## src/rtl/pg68k_bus_pkg.sv

```systemverilog
// Shared 68030 bus encodings: function codes, SIZ, DSACK port sizes and response status,
// plus helpers for comparing transfer size against the acknowledged port width.
package pg68k_bus_pkg;

    localparam logic [2:0] FC_USER_DATA = 3'b001;
    localparam logic [2:0] FC_USER_PROG = 3'b010;
    localparam logic [2:0] FC_SUPV_DATA = 3'b101;
    localparam logic [2:0] FC_SUPV_PROG = 3'b110;
    localparam logic [2:0] FC_CPU_SPACE = 3'b111;

    localparam logic [1:0] SIZ_LONG  = 2'b00;
    localparam logic [1:0] SIZ_BYTE  = 2'b01;
    localparam logic [1:0] SIZ_WORD  = 2'b10;
    localparam logic [1:0] SIZ_3BYTE = 2'b11;

    localparam logic [1:0] DSACK_LONG = 2'b00;
    localparam logic [1:0] DSACK_WORD = 2'b01;
    localparam logic [1:0] DSACK_BYTE = 2'b10;
    localparam logic [1:0] DSACK_NONE = 2'b11;

    localparam logic [1:0] RSP_OK      = 2'b00;
    localparam logic [1:0] RSP_BERR    = 2'b01;
    localparam logic [1:0] RSP_NARROW  = 2'b10;
    localparam logic [1:0] RSP_TIMEOUT = 2'b11;

    function automatic logic [2:0] sizBytes(input logic [1:0] siz);
        logic [2:0] n;
        case (siz)
            SIZ_BYTE:  n = 3'd1;
            SIZ_WORD:  n = 3'd2;
            SIZ_3BYTE: n = 3'd3;
            default:   n = 3'd4;
        endcase
        return n;
    endfunction

    function automatic logic [2:0] portBytes(input logic [1:0] dsack);
        logic [2:0] n;
        case (dsack)
            DSACK_LONG: n = 3'd4;
            DSACK_WORD: n = 3'd2;
            default:    n = 3'd1;
        endcase
        return n;
    endfunction

    // True when the acknowledging port cannot carry every byte the SIZ code asked for.
    function automatic logic portNarrow(input logic [1:0] dsack, input logic [1:0] siz);
        return portBytes(dsack) < sizBytes(siz);
    endfunction

endpackage

```

## src/rtl/bus_sync.sv

```systemverilog
// N-bit multi-flop synchroniser for asynchronous bus inputs; idles at all-ones (negated strobes).
module bus_sync #(
    parameter int WIDTH  = 1,
    parameter int STAGES = 2
) (
    input  logic             DRAM_CLK,
    input  logic             nRST,
    input  logic [WIDTH-1:0] d,
    output logic [WIDTH-1:0] q
);

    for (genvar gi = 0; gi < STAGES; gi++) begin : gStage
        logic [WIDTH-1:0] stageReg;
        if (gi == 0) begin : gFirst
            always_ff @(posedge DRAM_CLK or negedge nRST) begin
                if (!nRST) stageReg <= '1;
                else       stageReg <= d;
            end
        end else begin : gNext
            always_ff @(posedge DRAM_CLK or negedge nRST) begin
                if (!nRST) stageReg <= '1;
                else       stageReg <= gStage[gi-1].stageReg;
            end
        end
    end

    assign q = gStage[STAGES-1].stageReg;

endmodule

```

## src/rtl/bus_master_seq.sv

```systemverilog
// Alternate 68030 bus master: arbitrates for the bus, runs exactly one asynchronous bus cycle
// per request, reports the termination status and releases the bus.
module bus_master_seq
    import pg68k_bus_pkg::*;
#(
    parameter int TIMEOUT_CYC = 256,
    parameter int SYNC_STAGES = 2
) (
    input  logic        DRAM_CLK,
    input  logic        nRST,
    input  logic        req_valid,
    output logic        req_ready,
    input  logic [31:0] req_addr,
    input  logic        req_wr,
    input  logic [1:0]  req_siz,
    input  logic [2:0]  req_fc,
    input  logic [31:0] req_wdata,
    output logic        rsp_valid,
    output logic [1:0]  rsp_status,
    output logic [31:0] rsp_rdata,
    output logic        nBR,
    input  logic        nBG,
    input  logic        nBGACK_in,
    output logic        nBGACK,
    input  logic        nAS_in,
    output logic        bus_oe,
    output logic [31:0] ADDR_O,
    output logic [2:0]  FC_O,
    output logic [1:0]  SIZ_O,
    output logic        RnW_O,
    output logic        nAS_O,
    output logic        nDS_O,
    output logic [31:0] D_O,
    output logic        D_OE,
    input  logic [31:0] D_I,
    input  logic [1:0]  nDSACK,
    input  logic        nSTERM,
    input  logic        nBERR
);

    localparam int CW = $clog2(TIMEOUT_CYC);
    localparam logic [CW-1:0] CNT_LAST = CW'(TIMEOUT_CYC - 1);

    typedef enum logic [6:0] {
        S_IDLE = 7'b000_0001,
        S_ARB  = 7'b000_0010,
        S_ADDR = 7'b000_0100,
        S_STRB = 7'b000_1000,
        S_WAIT = 7'b001_0000,
        S_TERM = 7'b010_0000,
        S_REL  = 7'b100_0000
    } state_e;

    state_e          stateReg, stateNext;
    logic [31:0]     addrReg, wdataReg, rdataReg;
    logic            wrReg;
    logic [1:0]      sizReg, statusReg;
    logic [2:0]      fcReg;
    logic [CW-1:0]   cntReg;

    logic [6:0]      syncIn, syncOut;
    logic            bgS, asS, bgackS, stermS, berrS;
    logic [1:0]      dsackS;
    logic            reqAccept, termHit;
    logic [1:0]      termStatus;

    assign syncIn = {nBG, nAS_in, nBGACK_in, nDSACK, nSTERM, nBERR};

    bus_sync #(
        .WIDTH  (7),
        .STAGES (SYNC_STAGES)
    ) uSync (
        .DRAM_CLK (DRAM_CLK),
        .nRST     (nRST),
        .d        (syncIn),
        .q        (syncOut)
    );

    assign {bgS, asS, bgackS, dsackS, stermS, berrS} = syncOut;
    assign reqAccept = req_valid && (stateReg == S_IDLE);

    always_comb begin
        stateNext  = stateReg;
        termHit    = 1'b0;
        termStatus = RSP_OK;
        case (stateReg)
            S_IDLE: if (req_valid) stateNext = S_ARB;
            // Grant, idle address strobe and no other owner must all be seen together.
            S_ARB:  if (!bgS && asS && bgackS) stateNext = S_ADDR;
            S_ADDR: stateNext = S_STRB;
            S_STRB: stateNext = S_WAIT;
            S_WAIT: begin
                if (!berrS) begin
                    termHit    = 1'b1;
                    termStatus = RSP_BERR;
                end else if (!stermS) begin
                    termHit    = 1'b1;
                    termStatus = RSP_OK;
                end else if (dsackS != DSACK_NONE) begin
                    termHit    = 1'b1;
                    termStatus = portNarrow(dsackS, sizReg) ? RSP_NARROW : RSP_OK;
                end else if (cntReg == CNT_LAST) begin
                    termHit    = 1'b1;
                    termStatus = RSP_TIMEOUT;
                end
                if (termHit) stateNext = S_TERM;
            end
            S_TERM: stateNext = S_REL;
            S_REL:  stateNext = S_IDLE;
            default: stateNext = S_IDLE;
        endcase
    end

    always_ff @(posedge DRAM_CLK or negedge nRST) begin
        if (!nRST) begin
            stateReg  <= S_IDLE;
            addrReg   <= '0;
            wdataReg  <= '0;
            wrReg     <= 1'b0;
            sizReg    <= SIZ_LONG;
            fcReg     <= '0;
            cntReg    <= '0;
            statusReg <= RSP_OK;
            rdataReg  <= '0;
        end else begin
            stateReg <= stateNext;
            if (reqAccept) begin
                addrReg  <= req_addr;
                wdataReg <= req_wdata;
                wrReg    <= req_wr;
                sizReg   <= req_siz;
                fcReg    <= req_fc;
            end
            // Counter is zeroed on the way into WAIT and saturates rather than wrapping.
            if (stateReg == S_STRB) begin
                cntReg <= '0;
            end else if (stateReg == S_WAIT && cntReg != CNT_LAST) begin
                cntReg <= cntReg + CW'(1);
            end
            if (termHit) begin
                statusReg <= termStatus;
                rdataReg  <= (!wrReg && termStatus == RSP_OK) ? D_I : 32'h0;
            end
        end
    end

    // All bus outputs decode straight from state so an asynchronous reset frees the bus at once.
    assign req_ready  = (stateReg == S_IDLE);
    assign nBR        = ~(stateReg == S_ARB);
    assign bus_oe     = (stateReg == S_ADDR) || (stateReg == S_STRB) ||
                        (stateReg == S_WAIT) || (stateReg == S_TERM);
    assign nBGACK     = ~bus_oe;
    assign nAS_O      = ~((stateReg == S_STRB) || (stateReg == S_WAIT));
    assign nDS_O      = ~(((stateReg == S_STRB) && !wrReg) || (stateReg == S_WAIT));
    assign D_OE       = wrReg && ((stateReg == S_ADDR) || (stateReg == S_STRB) ||
                                  (stateReg == S_WAIT));
    assign rsp_valid  = (stateReg == S_TERM);
    assign rsp_status = statusReg;
    assign rsp_rdata  = rdataReg;
    assign ADDR_O     = addrReg;
    assign FC_O       = fcReg;
    assign SIZ_O      = sizReg;
    assign RnW_O      = ~wrReg;
    assign D_O        = wdataReg;

endmodule

```

## config.mk

```make
export PLATFORM = asap7
export DESIGN_NAME = bus_master_seq
export DESIGN_NICKNAME = d
export VERILOG_FILES = /design/src/rtl/pg68k_bus_pkg.sv /design/src/rtl/bus_sync.sv /design/src/rtl/bus_master_seq.sv
export SDC_FILE = /design/constraint.sdc
export NUM_CORES = 1
export LEC_CHECK = 0
export BUFFER_PORTS_ARGS = -buffer_cell BUFx2_ASAP7_75t_R
export CORE_ASPECT_RATIO = 1.2
export CORE_MARGIN = 1
export CORE_UTILIZATION = 50
export CORNER = BC
export DETAILED_ROUTE_END_ITERATION = 6
export PLACE_DENSITY = 0.8
export SLEW_MARGIN = 20
export SYNTH_ARGS = -nofsm -noshare
export SYNTH_HDL_FRONTEND = slang
export SYNTH_SLANG_ARGS = --single-unit
```

## constraint.sdc

```tcl
# times in ps, capacitances in fF
create_clock -name DRAM_CLK -period 206 [get_ports DRAM_CLK]
set_input_delay 10.3 -clock DRAM_CLK [delete_from_list [all_inputs] [get_ports DRAM_CLK]]
set_output_delay 10.3 -clock DRAM_CLK [all_outputs]
set_load 2 [all_outputs]
```

* Yosys cells after proc, flatten, opt, wreduce, memory -nomap -nowiden
Index checks and enable logic that the tools add are counted.
Operators by class: bitwise gates (word level) 5, equal/unequal tests 16, reductions and logical operators 18, add/sub/neg operators 1, muxes and demuxes 29, magnitude comparators 1
Operators with widths (count):
- $pmux 7 s6 | 1
- $mux 32 | 1
- $mux 3 | 8
- $mux 7 | 3
- $mux 8 | 2
- $mux 2 | 6
- $pmux 3 s3 | 1
- $add 8x1->8 const B | 1
- $eq 8x8->1 const B | 1
- $ne 8x8->1 const B | 1
- $eq 7x1->1 const B | 1
- $eq 7x2->1 const B | 1
- $eq 7x3->1 const B | 1
- $eq 7x4->1 const B | 1
- $eq 7x5->1 const B | 1
- $eq 7x6->1 const B | 1
- $logic_and 1x1->1 | 7
- $mux 1 | 6
- $ne 2x2->1 const B | 3
- $pmux 3 s2 | 1
- $logic_or 1x1->1 | 5
- $not 1->1 | 5
- $eq 2x1->1 const B | 2
- $eq 2x2->1 const B | 2
- 6 further kinds | 8
Word-level totals: input port bits 112, output and inout bits 112, register bits 133, word-level logic and storage cells 81

* Depth between registers and ports, before layout
Gate-level depths: netlist of the first run.
depth in word-level cells 15, mapped depth 7, gate-level depth less buffers 4

* By module
A second synthesis of the first run with hierarchy kept.
Unflattened totals: cell total of the unflattened synthesis 603, area, all modules 89.259 um2
By module, submodules not included:
- bus_master_seq | cells each 574, times used 1, area each 82.887 um2
- bus_sync | cells each 29, times used 1, area each 6.371 um2

* Worst setup path before layout of the first run
OpenSTA, ideal clock, no wires.
path type register -> register, start point register cntReg[0], end point register rdataReg[0] (netlist: rsp_rdata[0]), path slack 12.3 ps, stages on the path, launching flop included 6, arrival time 187.9 ps, path through DFFASRHQNx1 > OR4x1 > BUFx6f > OR5x2 > BUFx3 > AO32x1
On the way: word-level cells in the longest chain between the ends 9, elaborated cells between the ends (all ways) 15, those cells by class eq/ne (1); mux (12); reduce/logical (2)
Ends and longest elaborated chain:
- start, declared | RTL line bus_master_seq.sv:59 | logic [CW-1:0] cntReg;
- start signal, assigned | RTL line bus_master_seq.sv:138 | cntReg <= cntReg + CW'(1);
- $eq 8x8->1 (*) | RTL line bus_master_seq.sv:102 | end else if (cntReg == CNT_LAST) begin
- $mux 2 | RTL line bus_master_seq.sv:102
- $mux 2 | RTL line bus_master_seq.sv:99 | end else if (dsackS != DSACK_NONE) begin
- $mux 2 | RTL line bus_master_seq.sv:96 | end else if (!stermS) begin
- $mux 2 | RTL line bus_master_seq.sv:93 | if (!berrS) begin
- $mux 2 | RTL line bus_master_seq.sv:86 | case (stateReg)
- $logic_not 2->1 | RTL line bus_master_seq.sv:142 | rdataReg <= (!wrReg && termStatus == RSP_OK) ? D_I : 32'h0;
- $logic_and 1x1->1 | RTL line bus_master_seq.sv:142
- $mux 32 | RTL line bus_master_seq.sv:142
- end signal, assigned | RTL line bus_master_seq.sv:142
- end, declared | RTL line bus_master_seq.sv:55 | logic [31:0] addrReg, wdataReg, rdataReg;
Every way passes the cells marked *; elsewhere a longest branch is shown, timed or not. The select of a mux whose other input is x is not followed. A chain may end at the register's enable or synchronous reset.

* Final worst setup path of the first run
start point register stateReg[4], end point output port D_OE
On the way: word-level cells in the longest chain between the ends 4, elaborated cells between the ends (all ways) 6, those cells by class eq/ne (3); reduce/logical (3)
Ends and longest elaborated chain:
- start, declared | RTL line bus_master_seq.sv:54 | state_e stateReg, stateNext;
- start signal, assigned | RTL line bus_master_seq.sv:126 | stateReg <= stateNext;
- $eq 7x3->1 or $eq 7x4->1 (tied branches) | RTL line bus_master_seq.sv:155 | assign D_OE = wrReg && ((stateReg == S_ADDR) || (stateReg == S_STRB) ||
- $logic_or 1x1->1 | RTL line bus_master_seq.sv:155
- $logic_or 1x1->1 (*) | RTL line bus_master_seq.sv:155
- $logic_and 1x1->1 (*) | RTL line bus_master_seq.sv:155
- end, declared | RTL line bus_master_seq.sv:34 | output logic D_OE,
Every way passes the cells marked *; elsewhere a longest branch is shown, timed or not.

==> out/results.ini, run 1 <==
[outcome]
outcome = finished, violations left
violations = setup timing

[detailed_routing]
drc_errors = 0
routed_via_density = 6.87
post_drt_wl_per_cell_um = 2.57
via_count = 10400
drt-total-wl_um = 3910
dr.pass1.iters = 6
antenna_violating_nets_post_route = 0
initialDrtViolationCount = 290

[clock_tree]
cts_tree = done
clock_sinks = 133
root_buffer = BUFx4
clk_pin_slew_ps = 13
clockBufferDepth = 2
htree_num_levels = 4
clock_latency_ps = 63
cts_buffers = 17

[floorplanning]
die_w_um = 14.1
core-area_sq_um = 172
ios = 224
start_util = 0.509
rows = 53
die_h_um = 16.5
die_area_sq_um = 233

[logic_synthesis]
synth_seq_cells = 133
synthCells = 588
netlist_area_sq_um = 87.8
synth_cell_types = 33
yosysSeqAreaShare = 0.575
yosysWarnings = 1
synth_common_cells = DFFASRHQNx1 (133), INVx1 (130), AO21x1 (75)
synth_top_cell_by_area = DFFASRHQNx1
yosysTopAreaCellShare = 0.575
avgSynthCellArea_sq_um = 0.149
ys.flop_type = DFFASRHQNx1
synth.top_cells.by_area = DFFASRHQNx1 (57%), AO21x1 (7.5%), AND2x2 (7.1%)
post-synth-top-count-cell = DFFASRHQNx1
synthArstFlopShare = 1.00

[place]
io_buffers = 223
place_area_sq_um = 113
dpl_worst_slack_ps = 12.3
dpl.hpwl_um = 1470
gp_congestion = 0.561

[timing]
finalHoldViolCount = 0
period_minus_slack_ps = 240
tns_ps = -1124
holdWs_ps = 0.682
fin_crit_sh = 1.16
worstMarginPinSlew_ps = 132
rsz0062_at_grt = yes
clock_skew_ps = 4.38
finalMaxSlewViolations = 0
fin_ws_ps = -33.8
slew_headroom = 0.588
timing.fmax_ghz = 4.17
finalSetupViolCount = 110

[power]
leakagePower_nw = 86.3
powerDensity_nw_per_um2 = 29300
peakVddDrop_uv = 10100
p_total_w = 0.00457

[worst_setup_path]
cp_max_fo = 4
arrival_ps = 230
critPathRequiredTime_ps = 196
start_kind = register
end_kind = output pin
worstSetupPathType = register to output pin
r2r_cells = 9

[flow_run]
cap_violations = 0

[global_routing]
overflow = 0
grt_pass1_wl_um = 4010
grt_pass1_vias = 7801
grt.total_usage = 0.137
grt_max_degree = 71

[min_path]
hold_depth = 5
hold_path.class = input port to register

[finish]
num_antenna_cells = 0
final_nets = 1513
drive_above_1_share = 0.591
fill_cells = 474
area_growth_pct = 77.4
final_area_sq_um = 156

## per-stage QoR
step,util,std cells
floorplan,-,720
global placement,0.658,1040
detailed placement,0.658,1040
CTS,0.791,1301
global route,0.903,1520
finish,0.903,1520
## layout make-up
cell class	count	area [sq um]	share of cell area
sequential	133	50.4	0.324
clock buffer	21	4.13	0.0265
inverter	130	5.70	0.0366
tie	133	5.82	0.0374
multi-input combinational	283	29.5	0.190
clock inverter	11	1.47	0.00946
timing repair buffer	703	55.5	0.357
tap	106	3.09	0.0199
## where the power goes
group | switching, W | internal [W] | leakage (nW) | total [W]
Combinational | 0.00106 | 0.00113 | 67.0 | 0.00219
Sequential | 0.000140 | 0.00117 | 14.6 | 0.00131
Clock | 0.000469 | 0.000593 | 4.72 | 0.00106
Total | 0.00167 | 0.00290 | 86.3 | 0.00457
## critical path: stages, from the launching register on
cell	delay [ps]
DFFASRHQNx1	47
BUFx3	20
AND5x2	31
AND3x1	22
OR3x1	15
AND2x2	15
BUFx3	13
## cell usage in the layout (no fill, tap or decap), types with 4 or more instances in the layout
cell,instances
AND3x1,7
AND2x2,60
INVx5,5
AND4x1,33
AND2x4,12
AND5x2,4
BUFx6f,15
OR3x1,7
OA21x2,6
INVx1,129
NOR2x1,9
OR2x2,4
BUFx8,4
AND5x1,4
BUFx2,630
BUFx3,44
AO21x1,75
DFFASRHQNx1,133
BUFx12f,8
AO32x1,33
TIEHIx1,133
BUFx10,16
OR4x1,4
## registers in the layout, indices dropped and copies added (netlist names)
name / count
ADDR_O: 32
D_O: 32
rsp_rdata: 32
cntReg: 8
stateReg: 7
uSync.gStage.stageReg: 7
uSync.q: 7
FC_O: 3
SIZ_O: 2
rsp_status: 2
wrReg: 1
## what timing repair did
item | in CTS | in global routing
hold buffers | 219 | 204
setup endpoints to repair | 8 | 80
pin swaps | 4 | 26
resized for setup | 5 | 45
cloned | 0 | 10
setup buffers | 10 | 13
endpoints found under the hold margin | 160 | 100
## cells by family after synthesis
kind of cell,synth area share
buffers and inverters,0.104
AND/OR/NAND/NOR,0.173
flip-flops,0.575
AO/OA/AOI/OAI,0.144
XOR/XNOR,0.00366
other,0.000498
## worst paths after layout
check / to / from / slack, ps
worst max-delay path: D_OE / stateReg[4]$_DFFE_PN0P_ / -34
worst min-delay path: rsp_rdata[14]$_DFFE_PN0P_ / D_I[14] / 0.7
worst max register to register: rsp_rdata[12]$_DFFE_PN0P_ / stateReg[4]$_DFFE_PN0P_ / -23
worst min register to register: uSync.q[6]$_DFF_PN1_ / uSync.gStage[0].stageReg[6]$_DFF_PN1_ / 33
max in group asynchronous: uSync.gStage[0].stageReg[2]$_DFF_PN1_ / nRST / 109
min in group asynchronous: cntReg[1]$_DFFE_PN0P_ / nRST / 7
## per-layer routing
layer | track usage | up-vias | routed length, um
M6 | 0 | 0 | 0
M5 | 0.0308 | 0 | 252
M2 | 0.282 | 5287 | 963
M3 | 0.293 | 1495 | 1940
M1 | - | 3424 | -
M4 | 0.0654 | 230 | 754
M7 | 0 | - | 0
(Power assumes the default switching activity.)
==> run 2: changes to the inputs <==
CORE_UTILIZATION = 52   (was 50)
PLACE_DENSITY = 0.83   (was 0.8)
RECOVER_POWER = 25   (was unset)
==> run 2 against run 1 <==
The run still ends with setup timing unresolved. First-iteration DRC count up 52%. Sequential power about the same. Die area down 3.3%. Maximum frequency up 0.12%. Hold slack better by 4.0 ps. Utilization up 1.9 points. Clock skew up 0.87 ps. Clock power about the same. Final area down 1.6%. Critical path depth unchanged. Count of clock-buffer cells in the layout down 3. Largest cell class unchanged. Highest routed layer is now M6.
==> out/results.ini, run 2 (synthesis gave the netlist of run 1 again) <==
[floorplanning]
start_util = 0.529
die_area_sq_um = 225
die_h_um = 16.2
core-area_sq_um = 166
ios = 224
rows = 52
die_w_um = 13.9

[min_path]
hold_path.class = input port to register
holdPathEnd = uSync.gStage[0].stageReg[5]$_DFF_PN1_
hold_path_startpoint = nAS_in
hold_depth = 6

[detailed_routing]
via_count = 10900
dr.pass1.iters = 6
drt-total-wl_um = 4120
drc_errors = 0
antenna_violating_nets_post_route = 0
routed_via_density = 7.18
initialDrtViolationCount = 441
post_drt_wl_per_cell_um = 2.72

[worst_setup_path]
regToRegSetupSlack_ps = -11
worstSetupPathType = register to output pin
slowest_stage = DFFASRHQNx1
start_kind = register
crit_path_max_incr_delay_ps = 47
arrival_ps = 229
end_kind = output pin
reg2reg_from = stateReg[0]$_DFFE_PN1P_
crit_top_cell = BUFx3
crit_chain = BUFx3 > AND5x2 > AND3x4 > OR3x1 > AND2x2 > BUFx3
critPathRequiredTime_ps = 196
critical_path_cell_count = 6
cp_max_fo = 3
r2r_end = wrReg$_DFFE_PN0P_
cp_top_family = simple AND/OR/NAND/NOR gates
r2r_cells = 8
worstPathBufferInverterCount = 2

[place]
dpl.hpwl_um = 1500
gp_congestion = 0.565
io_buffers = 223
dpl_worst_slack_ps = 11.4
place_area_sq_um = 112

[flow_run]
cap_violations = 0

[clock_tree]
clockBufferDepth = 2
clock_sinks = 133
clock_latency_ps = 65
htree_num_levels = 4
clk_pin_slew_ps = 14
cts_buffers = 17
root_buffer = BUFx4
cts_tree = done

[timing]
holdWs_ps = 4.72
finalSetupViolCount = 80
finalHoldViolCount = 0
fin_crit_sh = 1.16
clock_skew_ps = 5.25
slew_headroom = 0.437
rsz0062_at_grt = yes
tns_ps = -425
timing.fmax_ghz = 4.17
period_minus_slack_ps = 240
finalMaxSlewViolations = 0
fin_ws_ps = -33.5
worstMarginPinSlew_ps = 180

[finish]
final_common_cell = BUFx2
num_antenna_cells = 0
final_cell_mix = BUFx2 (636), DFFASRHQNx1 (133), TIEHIx1 (133)
final_area_sq_um = 153
fill_cells = 334
utilization = 0.922
final_nets = 1511
area_growth_pct = 74.5
drive_above_1_share = 0.593

[global_routing]
grt_max_degree = 53
grt_pass1_vias = 8279
grt_pass1_wl_um = 4410
grt.total_usage = 0.156
overflow = 0

[power]
powerDensity_nw_per_um2 = 28900
peakVddDrop_uv = 11100
leakagePower_nw = 81.8

[outcome]
outcome = finished, violations left
violations = setup timing

[run 2: area by class of cell]
class | instances | area, sq um | area share
Multi-Input combinational cell | 284 | 29.3 | 0.191
Clock buffer | 18 | 3.60 | 0.0235
Tie cell | 133 | 5.82 | 0.0380
Clock inverter | 14 | 2.22 | 0.0145
Timing Repair Buffer | 700 | 53.0 | 0.346
Tap cell | 104 | 3.03 | 0.0198
Sequential cell | 133 | 50.4 | 0.329
Inverter | 130 | 5.76 | 0.0376
[run 2: how the worst max path moves through the flow]
stage                                  from                        to
floorplan             cntReg[0]$_DFFE_PN0P_  rsp_rdata[0]$_DFFE_PN0P_
global placement    stateReg[6]$_DFFE_PN0P_     cntReg[6]$_DFFE_PN0P_
detailed placement  stateReg[6]$_DFFE_PN0P_     cntReg[6]$_DFFE_PN0P_
CTS                 stateReg[4]$_DFFE_PN0P_                      D_OE
global route        stateReg[0]$_DFFE_PN1P_                      D_OE
finish              stateReg[0]$_DFFE_PN1P_                      D_OE
[run 2: timing repair]
item / in CTS / in global routing
resized for setup: 15 / 24
hold buffers: 221 / 196
endpoints found under the setup margin: 6 / 79
pin swaps: 10 / 13
cloned: 2 / 2
setup buffers: 19 / 10
hold endpoints to repair: 186 / 93
[run 2: stage by stage]
step / instances / power [W]
2_1_floorplan: 720 / 0.00238
3_3_place_gp: 1036 / 0.00284
3_5_place_dp: 1036 / 0.00286
4_1_cts: 1310 / 0.00399
5_1_grt: 1516 / 0.00447
6_report: 1516 / 0.00442
[run 2: tightest hold or removal path: stages]
cell,delay [ps]
BUFx2,11
BUFx2,12
BUFx2,12
BUFx2,12
BUFx2,12
BUFx2,13
[run 2: power by group]
group          total [W]  internal, W  switching (W)  leakage, nW
Sequential       0.00131      0.00117       0.000140         14.6
Combinational    0.00207      0.00103        0.00104         62.7
Clock            0.00105     0.000542       0.000503         4.52
[run 2: layer usage]
metal	part of all wire	track usage	routed length, um	vias to the layer above
M1	-	-	-	3423
M2	0.24	0.300	990	5392
M3	0.50	0.349	2050	1795
M4	0.20	0.0695	836	272
M5	0.058	0.0448	239	6
M6	0.00073	0	3	0
M7	0	0	0	-
